$ cat src/rtl/toy_pack.sv
// Shared toy-bus types and widths, plus the timer register offset map.
// Included first so every block that talks to the toy bus agrees on encodings.
package toy_pack;

    localparam int unsigned ADDR_WIDTH     = 32;
    localparam int unsigned BUS_DATA_WIDTH = 32;

    typedef enum logic {
        TOY_BUS_READ  = 1'b0,
        TOY_BUS_WRITE = 1'b1
    } toy_bus_op_t;

    // Word offsets decoded from addr[4:2]; 5..7 are unmapped.
    typedef enum logic [2:0] {
        MSIP        = 3'd0,
        MTIMECMP_LO = 3'd1,
        MTIMECMP_HI = 3'd2,
        MTIME_LO    = 3'd3,
        MTIME_HI    = 3'd4
    } timer_reg_t;

    typedef enum logic {
        StIdle,
        StResp
    } timer_state_e;

    function automatic logic [31:0] apply_strb(input logic [31:0] old_val,
                                               input logic [31:0] new_val,
                                               input logic [3:0]  strb);
        logic [31:0] res;
        res = old_val;
        for (int b = 0; b < 4; b++) begin
            if (strb[b]) res[8*b +: 8] = new_val[8*b +: 8];
        end
        return res;
    endfunction

endpackage

$ cat src/rtl/toy_timer_slave.sv
// CLINT-style machine timer on the toy request/ack bus: 64-bit mtime with a
// prescaler, 64-bit mtimecmp, msip bit, registered mtip comparison.
module toy_timer_slave
    import toy_pack::*;
#(
    parameter int unsigned TICK_DIV = 1,
    parameter logic [63:0] CMP_RST  = 64'hFFFF_FFFF_FFFF_FFFF
) (
    input  logic                      clk,
    input  logic                      rst_n,
    input  logic                      req_vld,
    output logic                      req_rdy,
    input  logic                      req_op,
    input  logic [ADDR_WIDTH-1:0]     req_addr,
    input  logic [BUS_DATA_WIDTH-1:0] req_wdata,
    input  logic [3:0]                req_strb,
    output logic                      ack_vld,
    input  logic                      ack_rdy,
    output logic [BUS_DATA_WIDTH-1:0] ack_rdata,
    output logic                      ack_err,
    output logic                      mtip,
    output logic                      msip
);

    localparam logic [15:0] PRESC_MAX = 16'(TICK_DIV - 1);

    timer_state_e               state_q, state_d;
    logic [15:0]                presc_q, presc_d;
    logic [63:0]                mtime_q, mtime_d;
    logic [63:0]                cmp_q, cmp_d;
    logic                       msip_q, msip_d;
    logic                       mtip_q, mtip_d;
    logic [BUS_DATA_WIDTH-1:0]  rdata_q, rdata_d;
    logic                       err_q, err_d;

    logic                       tick;
    logic                       accept;
    logic                       is_write;
    logic                       mapped;
    timer_reg_t                 reg_off;
    logic [31:0]                reg_rdata;
    logic                       unused_addr;

    assign unused_addr = ^{req_addr[ADDR_WIDTH-1:5], req_addr[1:0]};

    assign reg_off  = timer_reg_t'(req_addr[4:2]);
    assign mapped   = (req_addr[4:2] <= 3'd4);
    assign is_write = (req_op == TOY_BUS_WRITE);
    assign accept   = (state_q == StIdle) && req_vld;
    assign tick     = (presc_q == PRESC_MAX);

    // Gated by rst_n so the initiator never sees ready while reset is held.
    assign req_rdy   = (state_q == StIdle) && rst_n;
    assign ack_vld   = (state_q == StResp);
    assign ack_rdata = rdata_q;
    assign ack_err   = err_q;
    assign mtip      = mtip_q;
    assign msip      = msip_q;

    always_comb begin
        reg_rdata = '0;
        case (reg_off)
            MSIP:        reg_rdata = {31'b0, msip_q};
            MTIMECMP_LO: reg_rdata = cmp_q[31:0];
            MTIMECMP_HI: reg_rdata = cmp_q[63:32];
            MTIME_LO:    reg_rdata = mtime_q[31:0];
            MTIME_HI:    reg_rdata = mtime_q[63:32];
            default:     reg_rdata = '0;
        endcase
    end

    always_comb begin
        state_d = state_q;
        presc_d = tick ? 16'd0 : presc_q + 16'd1;
        mtime_d = tick ? mtime_q + 64'd1 : mtime_q;
        cmp_d   = cmp_q;
        msip_d  = msip_q;
        rdata_d = rdata_q;
        err_d   = err_q;
        mtip_d  = (mtime_q >= cmp_q);

        unique case (state_q)
            StIdle: if (req_vld) state_d = StResp;
            StResp: if (ack_rdy) state_d = StIdle;
            default: state_d = StIdle;
        endcase

        if (accept) begin
            err_d   = !mapped;
            rdata_d = (!is_write && mapped) ? reg_rdata : '0;
            if (is_write && mapped) begin
                case (reg_off)
                    MSIP: if (req_strb[0]) msip_d = req_wdata[0];
                    MTIMECMP_LO: cmp_d[31:0]  = apply_strb(cmp_q[31:0], req_wdata, req_strb);
                    MTIMECMP_HI: cmp_d[63:32] = apply_strb(cmp_q[63:32], req_wdata, req_strb);
                    // A real mtime write overrides the tick; the other half keeps its old value.
                    MTIME_LO: if (|req_strb) begin
                        mtime_d = {mtime_q[63:32],
                                   apply_strb(mtime_q[31:0], req_wdata, req_strb)};
                    end
                    MTIME_HI: if (|req_strb) begin
                        mtime_d = {apply_strb(mtime_q[63:32], req_wdata, req_strb),
                                   mtime_q[31:0]};
                    end
                    default: ;
                endcase
            end
        end
    end

    always_ff @(posedge clk or negedge rst_n) begin
        if (!rst_n) begin
            state_q <= StIdle;
            presc_q <= 16'd0;
            mtime_q <= 64'd0;
            cmp_q   <= CMP_RST;
            msip_q  <= 1'b0;
            mtip_q  <= 1'b0;
            rdata_q <= '0;
            err_q   <= 1'b0;
        end else begin
            state_q <= state_d;
            presc_q <= presc_d;
            mtime_q <= mtime_d;
            cmp_q   <= cmp_d;
            msip_q  <= msip_d;
            mtip_q  <= mtip_d;
            rdata_q <= rdata_d;
            err_q   <= err_d;
        end
    end

endmodule

$ cat config.mk
export PLATFORM = asap7
export DESIGN_NAME = toy_timer_slave
export DESIGN_NICKNAME = d
export VERILOG_FILES = /design/src/rtl/toy_pack.sv /design/src/rtl/toy_timer_slave.sv
export SDC_FILE = /design/constraint.sdc
export NUM_CORES = 1
export LEC_CHECK = 0
export BUFFER_PORTS_ARGS = -buffer_cell BUFx2_ASAP7_75t_R
export CORE_AREA = 1 1 29.2 29.4
export CORNER = BC
export DETAILED_ROUTE_END_ITERATION = 10
export DIE_AREA = 0 0 30.2 30.4
export PLACE_DENSITY = 0.37
export SLEW_MARGIN = 20
export SYNTH_ARGS = -nofsm -noshare
export SYNTH_HDL_FRONTEND = slang
export SYNTH_SLANG_ARGS = --single-unit
$ cat constraint.sdc
# times in ps, capacitances in fF
create_clock -name clk -period 290 [get_ports clk]
set_clock_uncertainty 20 [all_clocks]
set_input_delay 14.5 -clock clk [delete_from_list [all_inputs] [get_ports clk]]
set_output_delay 14.5 -clock clk [all_outputs]
set_load 5 [all_outputs]
==> results of run 1 <==
power by group:
group | total, mW | switching [mW] | internal [mW]
Combinational | 1.68 | 0.831 | 0.851
Sequential | 1.22 | 0.192 | 1.02
Clock | 1.10 | 0.475 | 0.625
Total | 4.00 | 1.50 | 2.50
worst max-delay path: cells and delay by family, from the launching register on:
| kind | cells | cell delay, ps |
|---|---|---|
| compound gates | 2 | 30 |
| buf+inv | 1 | 19 |
| flops | 1 | 43 |
| simple gates | 6 | 167 |
synthesized netlist by cell type, drive strengths merged, types with 9 or more instances:
library cell / instances
OA211: 29
AO21: 143
BUF: 95
DFFASRHQN: 180
AOI21: 46
AOI22: 47
MAJ: 15
OA21: 28
XOR2: 26
NAND2: 45
OAI22: 15
OR4: 57
AND4: 18
OR3: 63
OR2: 24
AND2: 37
AO221: 10
XNOR2: 9
OR5: 16
OAI21: 24
AO32: 37
AO22: 32
OA22: 25
INV: 175
AND3: 43
NOR2: 82
registers in the layout, summed over array words and instances (netlist names):
| signal | count |
|---|---|
| ack_err | 1 |
| ack_rdata | 32 |
| ack_vld | 1 |
| cmp_q | 64 |
| msip | 1 |
| mtime_q | 64 |
| mtip | 1 |
| presc_q | 16 |
cell type report:
class / instances / share of cell area
tap: 261 / 0.0322
timing repair buffer: 508 / 0.172
inverter: 175 / 0.0324
tie: 180 / 0.0333
clock inverter: 12 / 0.00905
sequential: 180 / 0.288
clock buffer: 20 / 0.0251
multi-input combinational: 894 / 0.408
through the flow:
step           utilization  cells  TNS (ps)
5_1_grt              0.300   2230     -27.5
3_5_place_dp         0.266   1946     -11.6
2_1_floorplan            -   1524     -36.4
4_1_cts              0.298   2220     -10.6
3_3_place_gp         0.266   1946     -10.3
6_report             0.300   2230     -8.87
routing by layer:
| layer | vias up | share of wire |
|---|---|---|
| M7 | - | 0 |
| M1 | 5869 | - |
| M3 | 709 | 0.49 |
| M4 | 105 | 0.057 |
| M2 | 9818 | 0.43 |
| M6 | 0 | 0 |
| M5 | 0 | 0.025 |
worst min path at each step:
stage / from / end / slack (ps) / cells past startpoint
finish: rst_n / ack_rdata[28] / 2 / 5
CTS: req_strb[1] / mtime_q[10] / 0.4 / 6
detailed placement: ack_rdy / ack_vld / 2 / 2
global route: req_wdata[20] / cmp_q[20] / 2 / 7
floorplan: rst_n / cmp_q[0] / -31 / 0
global placement: ack_rdy / ack_vld / 2 / 2
cell families (layout without fill, tap and decap cells):
kind of cell / Yosys count / count (layout) / synth area share
AO/OA/AOI/OAI: 448 / 448 / 0.287
XOR/XNOR: 35 / 35 / 0.0311
adder cells (fa/ha/maj): 15 / 15 / 0.0109
buffers and inverters: 270 / 715 / 0.0877
flip-flops: 180 / 180 / 0.378
other: 1 / 180 / 0.000242
AND/OR/NAND/NOR: 396 / 396 / 0.205
timing repair:
| item | in CTS | in global routing |
|---|---|---|
| endpoints found under the hold margin | 341 | 0 |
| setup buffers | 4 | 10 |
| gates resized for setup | 4 | 3 |
| endpoints found under the setup margin | 6 | 13 |
| pin swaps | 4 | 14 |
| hold buffers | 238 | 0 |
==> reports/qor.yml, run 1 <==
detailed_routing:
  drt_iter0_drc: 371
  wl_m3_um: 3280
  post_drt_via_cell_ratio: 7.40
  wl_per_cell_um: 2.99
  m4_length_um: 381
  wl_m2_um: 2840
  num_vias: 16501
  wirelength_um: 6670
  drc: 0
  ant_nets: 0
  firstDrtPassIters: 4
cts:
  clkLatencyLatePin_ps: 65
  cts_buffers: 17
  htreeDepth: 4
  cts_tree: "done"
  cts.clk_slew.worst_paths_ps: 13
  clock_sinks: 180
  root_buffer: "BUFx8"
  clockBufferDepth: 2
worst_setup_path:
  endpoint_kind: "flip-flop"
  crit_fanout: 5
  worstPathArrival_ps: 324
  path_class: "flip-flop to flip-flop"
  critPathMaxStageDelay_ps: 47
  timing.rr.end: "mtime_q[47]"
  r2r-start: "mtime_q[23]"
  cp-startpoint: "mtime_q[23]"
  cpMostUsedCell: "OR4x1"
  rrSetupSlack_ps: -6
  crit_chain: "OR4x1, OR4x1, OR4x1, OR3x2, OR5x2, BUFx3, NOR2x1, AO22x1, AO21x1"
  required_ps: 317
  reg2reg_depth: 9
  crit_end: "mtime_q[47]"
  startpoint_type: "flip-flop"
  crit_slowest_cell: "OR5x2"
layout:
  fillers: 3916
  antenna_cells: 0
  layout_commonest_cell: "BUFx2"
  drive_above_1_share: 0.383
  final-seq-area_um2: 68.2
  multi_input_area_um2: 96.6
  syn_to_final_growth_pct: 31.1
  final_cell_mix: "317 x BUFx2, 180 x DFFASRHQNx1, 180 x TIEHIx1, 176 x BUFx3, 174 x INVx1"
  final_cell_area_um2: 237
  num-nets-final: 2029
yosys:
  synth_top_area_frac: 0.378
  synthTopCellsByArea: "DFFASRHQNx1 38%, AO21x1 6.9%, INVx1 4.2%, NOR2x1 4.0%, AOI22x1 3.8%"
  yosys.area.top_type: "DFFASRHQNx1"
  synth_top_flop_cell: "DFFASRHQNx1"
  syn_area_um2: 181
  syn_inst: 1345
  ys_async_sr_fraction: 1.00
  synth_warnings: 1
  syn_area_per_cell_um2: 0.134
  synth_seq_area_share: 0.378
  ys_ff_latch: 180
  synth.distinct_cells: 44
die:
  die-area_um2: 918
  initial_utilization: 0.228
  num_rows: 104
  die_w_um: 30.2
  die_y_um: 30.4
  io_pins: 110
  core-area_um2: 790
placement:
  place_ws_ps: -6.40
  place_congestion: 0.590
  port_buffers: 80
  dpl_cell_area_um2: 210
  dpl.hpwl_um: 4980
sta:
  hold_viol: 0
  whs_ps: 2.24
  period_share: 1.02
  report.final.slew_viol_count: 0
  setup_viol: 4
  tightestPinTransition_ps: 134
  relSlewSlack: 0.581
  rsz0062_at_grt: "true"
  min_period_ps: 296
  max_freq_mhz: 3370
  setup_ws_ps: -6.39
global_route:
  grt_usage: 0.0868
  grt_pass1_vias: 14327
  grt_max_degree: 35
  m4_usage: 0.0178
  m2_usage: 0.208
  grt_pass1_wl_um: 9370
  m3_usage: 0.175
  busiest_layer: "M2"
  gr-total-overflow: 0
status:
  violations: "setup timing"
  status: "complete, but fails checks"
power_and_ir_drop:
  p_leak_nw: 135
  peakVddDrop_mv: 6.42
  finalPower_mw: 4.00
  pwr_density_cell_mw_per_mm2: 16900
run:
  maxCapViolCount: 0
worst_hold_path:
  hp-class: "input port to asynchronous set/reset pin"
(Power assumes the default switching activity.)
==> run 2, diff against run 1 <==
Settings changed: CAP_MARGIN set to 20, SKIP_LAST_GASP set to 1.
==> reports/qor.yml, run 2 (synthesized netlist as in run 1, its figures left out) <==
worst_setup_path:
  worstPathArrival_ps: 324  # about the same
  critPathMaxStageDelay_ps: 47  # about the same
  startpoint_type: "flip-flop"
  reg2reg_depth: 9  # unchanged
  endpoint_kind: "flip-flop"
  required_ps: 317  # about the same
  critPathBufInv: 1  # unchanged
  timing.rr.end: "mtime_q[47]"
  cp-startpoint: "mtime_q[23]"
  path_delay_family: "simple AND/OR/NAND/NOR gates"
  crit_slowest_cell: "OR5x2"
  path_class: "flip-flop to flip-flop"
  cpMostUsedCell: "OR4x1"
  r2r-start: "mtime_q[23]"
  crit_chain: "OR4x1, OR4x1, OR4x1, OR3x2, OR5x2, BUFx3, NOR2x1, AO22x1, AO21x1"
  rrSetupSlack_ps: -6  # about the same
  crit_fanout: 5  # unchanged
layout:
  final_cell_mix: "317 x BUFx2, 180 x DFFASRHQNx1, 180 x TIEHIx1, 176 x BUFx3, 174 x INVx1"
  instances_no_fill: 2230  # unchanged
  syn_to_final_growth_pct: 31.1  # about the same
  antenna_cells: 0  # unchanged
  layout_commonest_cell: "BUFx2"
  drive_above_1_share: 0.382  # -0.000508
  num-nets-final: 2029  # unchanged
cts:
  clock_sinks: 180  # unchanged
  root_buffer: "BUFx8"
  clkLatencyLatePin_ps: 65  # about the same
  cts.clk_slew.worst_paths_ps: 13  # about the same
  clockBufferDepth: 2  # unchanged
  cts_tree: "done"
  htreeDepth: 4  # unchanged
  cts_buffers: 17  # unchanged
placement:
  port_buffers: 80  # unchanged
  dpl.hpwl_um: 4980  # unchanged
  dp.cells: 1946  # unchanged
  place_congestion: 0.590  # unchanged
sta:
  setup_viol: 4  # unchanged
  min_period_ps: 296  # +0.0640 ps
  relSlewSlack: 0.593  # +0.0121
  report.final.slew_viol_count: 0  # unchanged
  hold_viol: 0  # unchanged
  tightestPinTransition_ps: 130  # -3.87 ps
  period_share: 1.02  # about the same
  setup_ws_ps: -6.45  # -0.0640 ps
  rsz0062_at_grt: "true"
  max_freq_mhz: 3370  # about the same
global_route:
  grt_max_degree: 35  # unchanged
  grt_usage: 0.0868  # unchanged
  grt_pass1_wl_um: 9370  # unchanged
  gr-total-overflow: 0  # unchanged
  grt_pass1_vias: 14327  # unchanged
status:
  violations: "setup timing"
  status: "complete, but fails checks"
die:
  io_pins: 110  # unchanged
  initial_utilization: 0.228  # unchanged
  die_w_um: 30.2  # unchanged
  num_rows: 104  # unchanged
  die_y_um: 30.4  # unchanged
  core-area_um2: 790  # unchanged
  die-area_um2: 918  # unchanged
detailed_routing:
  firstDrtPassIters: 4  # unchanged
  ant_nets: 0  # unchanged
  drc: 0  # unchanged
  wl_per_cell_um: 2.99  # unchanged
  wirelength_um: 6670  # unchanged
  num_vias: 16507  # +0.036%
  post_drt_via_cell_ratio: 7.40  # about the same
  drt_iter0_drc: 393  # +5.9%
power_and_ir_drop:
  pwr_density_cell_mw_per_mm2: 16900  # about the same
  p_leak_nw: 135  # about the same
  finalPower_mw: 3.99  # about the same
  peakVddDrop_mv: 6.42  # about the same
run:
  maxCapViolCount: 0  # unchanged
worst_hold_path:
  hp-class: "input port to asynchronous set/reset pin"
-- run 2: cell count changes in the layout (fill, tap and decap cells not counted) --
cell     change
NAND3x1      +1
NAND3x2      -1
-- run 2: worst max-delay path by stage --
stage,depth (start not counted),end,slack (ps)
floorplan,10,mtime_q[63],-14
global placement,9,mtime_q[47],-7
detailed placement,9,mtime_q[47],-6
CTS,9,mtime_q[47],-8
global route,9,mtime_q[47],-10
finish,9,mtime_q[47],-6
-- run 2: area by class of cell --
cell class,instances,area (µm²)
tie,180,7.87
clock buffer,20,5.95
tap,261,7.61
inverter,175,7.67
timing repair buffer,508,40.6
fill,3918,553
sequential,180,68.2
multi-input combinational,894,96.5
clock inverter,12,2.14
-- run 2: routing by layer --
| metal | wire (µm) | share of wire | global-route usage |
|---|---|---|---|
| M2 | 2840 | 0.43 | 0.208 |
| M3 | 3280 | 0.49 | 0.175 |
| M4 | 380 | 0.057 | 0.0178 |
| M5 | 168 | 0.025 | 0.0213 |
| M6 | 0 | 0 | 0 |
| M7 | 0 | 0 | 0 |
-- run 2: power breakdown --
group / switching, mW / internal [mW]
registers: 0.192 / 1.02
clock network: 0.474 / 0.625
logic: 0.830 / 0.851
total: 1.49 / 2.50
-- run 2: repair_timing --
| item | in CTS | in global routing |
|---|---|---|
| gates cloned | 0 | 0 |
| gates resized for setup | 4 | 2 |
| setup buffers | 4 | 10 |
| endpoints found under the setup margin | 6 | 13 |
| hold endpoints to repair | 341 | 0 |
| hold buffers | 238 | 0 |
| pin swaps | 4 | 14 |
-- run 2: stage by stage --
| stage | util | hold WS [ps] | setup slack (ps) | area [µm²] | setup TNS, ps |
|---|---|---|---|---|---|
| after floorplan | - | -31.3 | -14.3 | 188 | -36.4 |
| after global placement | 0.266 | 2.09 | -6.92 | 210 | -10.3 |
| after detailed placement | 0.266 | 2.48 | -6.40 | 210 | -11.6 |
| after CTS | 0.298 | 0.408 | -7.63 | 236 | -10.6 |
| after global routing | 0.299 | 2.01 | -10.4 | 237 | -27.7 |
| final | 0.299 | 4.47 | -6.45 | 237 | -9.46 |
-- run 2: worst min-delay path, stage by stage --
cell	delay [ps]
BUFx2	10
BUFx2	11
BUFx2	11
BUFx4	18
BUFx2	45
==> run 3, diff against run 2 <==
Settings changed: CELL_PAD_IN_SITES_DETAIL_PLACEMENT set to 2, CELL_PAD_IN_SITES_GLOBAL_PLACEMENT set to 2, PLACE_DENSITY 0.37 to 0.5.
==> reports/qor.yml, run 3 (synthesized netlist as in run 1, its figures left out) <==
worst_setup_path:
  startpoint_type: "flip-flop"
  path_class: "flip-flop to flip-flop"
  crit_slowest_cell: "OR5x2"
  critPathBufInv: 0  # -1
  required_ps: 317  # about the same
  worstPathArrival_ps: 320  # -3 ps
  critPathMaxStageDelay_ps: 47  # about the same
  crit_fanout: 5  # unchanged
  cpMostUsedCell: "OR4x1"
  crit_chain: "OR3x1, OR4x1, OR4x1, OR3x2, OR5x2, OR4x1, OAI21x1, AO21x2"
  rrSetupSlack_ps: -3  # +3 ps
  endpoint_kind: "flip-flop"
  path_delay_family: "simple AND/OR/NAND/NOR gates"
placement:
  dp.cells: 1957  # +0.57%
  place_ws_ps: -10.7  # -4.27 ps
  port_buffers: 80  # unchanged
  dpl.hpwl_um: 5350  # +7.4%
  dpl_cell_area_um2: 211  # +0.60%
  place_congestion: 0.577  # -2.1%
die:
  die_w_um: 30.2  # unchanged
  initial_utilization: 0.228  # unchanged
  io_pins: 110  # unchanged
  num_rows: 104  # unchanged
  core-area_um2: 790  # unchanged
  die_y_um: 30.4  # unchanged
  die-area_um2: 918  # unchanged
layout:
  syn_to_final_growth_pct: 32.0
  final_cell_mix: "328 x BUFx2, 181 x BUFx3, 180 x DFFASRHQNx1, 180 x TIEHIx1, 172 x INVx1"
  final_cell_area_um2: 238  # +0.69%
  layout_commonest_cell: "BUFx2"
  fillers: 4531  # +16%
  drive_above_1_share: 0.390  # +0.00752
  instances_no_fill: 2251  # +0.94%
  antenna_cells: 0  # unchanged
  num-nets-final: 2050  # +1.0%
status:
  status: "complete, but fails checks"
  violations: "setup timing"
cts:
  clockBufferDepth: 2  # unchanged
  cts.clk_slew.worst_paths_ps: 13  # about the same
  cts_tree: "done"
  htreeDepth: 4  # unchanged
  root_buffer: "BUFx8"
  clkLatencyLatePin_ps: 66  # about the same
  clock_sinks: 180  # unchanged
  cts_buffers: 17  # unchanged
sta:
  hold_viol: 0  # unchanged
  setup_viol: 2  # -2
  max_freq_mhz: 3410  # +1.0%
  relSlewSlack: 0.476  # -0.116
  rsz0062_at_grt: "true"
  report.final.slew_viol_count: 0  # unchanged
  period_share: 1.01  # -0.0103
  min_period_ps: 293  # -3.00 ps
  tightestPinTransition_ps: 168  # +37.3 ps
  setup_ws_ps: -3.45  # +3.00 ps
detailed_routing:
  drt_iter0_drc: 296  # -25%
  post_drt_via_cell_ratio: 7.41  # about the same
  ant_nets: 0  # unchanged
  wl_per_cell_um: 3.20  # +6.9%
  drc: 0  # unchanged
  wirelength_um: 7190  # +7.9%
  num_vias: 16671  # +0.99%
  firstDrtPassIters: 4  # unchanged
global_route:
  gr-total-overflow: 0  # unchanged
  grt_usage: 0.0947  # +0.00783
  grt_pass1_wl_um: 10200  # +8.9%
  grt_max_degree: 35  # unchanged
  grt_pass1_vias: 15688  # +9.5%
run:
  maxCapViolCount: 0  # unchanged
power_and_ir_drop:
  pwr_density_cell_mw_per_mm2: 16700  # -1.1%
  peakVddDrop_mv: 7.54  # +17%
  p_leak_nw: 137  # +1.9%
  finalPower_mw: 3.98  # -0.45%
worst_hold_path:
  hp-class: "input port to flip-flop"
## run 3: area by class of cell
type | instances | area (µm²) | area share
clock inverter | 13 | 2.00 | 0.00838
sequential | 180 | 68.2 | 0.286
inverter | 175 | 7.70 | 0.0323
tap | 261 | 7.61 | 0.0319
timing repair buffer | 529 | 42.7 | 0.179
clock buffer | 19 | 5.61 | 0.0236
multi-input combinational | 894 | 96.5 | 0.405
tie | 180 | 7.87 | 0.0330
## run 3: what timing repair did
item	4_1_cts	5_1_grt
endpoints found under the setup margin	24	17
gates resized for setup	4	5
setup buffers	7	7
endpoints found under the hold margin	259	0
hold buffers	248	0
pin swaps	9	31
## run 3: final timing paths
kind	startpoint	to	depth (start not counted)
worst max register to register	mtime_q[21]	mtime_q[63]	8
max in group asynchronous	rst_n	cmp_q[54]	6
worst max-delay path	mtime_q[21]	mtime_q[63]	8
min in group asynchronous	rst_n	ack_rdata[19]	5
worst min-delay path	req_wdata[30]	cmp_q[62]	6
worst min register to register	ack_rdata[8]	ack_rdata[8]	1
## run 3: worst min-delay path, stage by stage
cell    delay [ps]
BUFx2           11
BUFx2           12
BUFx2           12
BUFx2           13
BUFx2           18
AO21x1          18
## run 3: stage by stage
| stage | setup TNS [ps] | hold slack (ps) | utilization |
|---|---|---|---|
| after global placement | -23.2 | 2.64 | 0.267 |
| after detailed placement | -22.8 | 2.69 | 0.267 |
| after floorplan | -36.4 | -31.3 | - |
| final | -6.06 | 5.39 | 0.302 |
| after global routing | -42.5 | 3.78 | 0.302 |
| after CTS | -12.9 | 0.0336 | 0.301 |
## run 3: report_power, final
group          internal (mW)  leakage (nW)  switching (mW)
sequential              1.02          20.3           0.188
clock                  0.593          6.75           0.472
combinational          0.849           110           0.850
total                   2.47           137            1.51
## run 3: per-layer routing
| metal | vias to the layer above | wire length, µm | GRT usage |
|---|---|---|---|
| M5 | 2 | 128 | 0.0176 |
| M7 | - | 0 | 0 |
| M2 | 10014 | 3030 | 0.220 |
| M4 | 82 | 359 | 0.0219 |
| M6 | 0 | 0 | 0 |
| M3 | 661 | 3670 | 0.199 |
| M1 | 5912 | - | - |
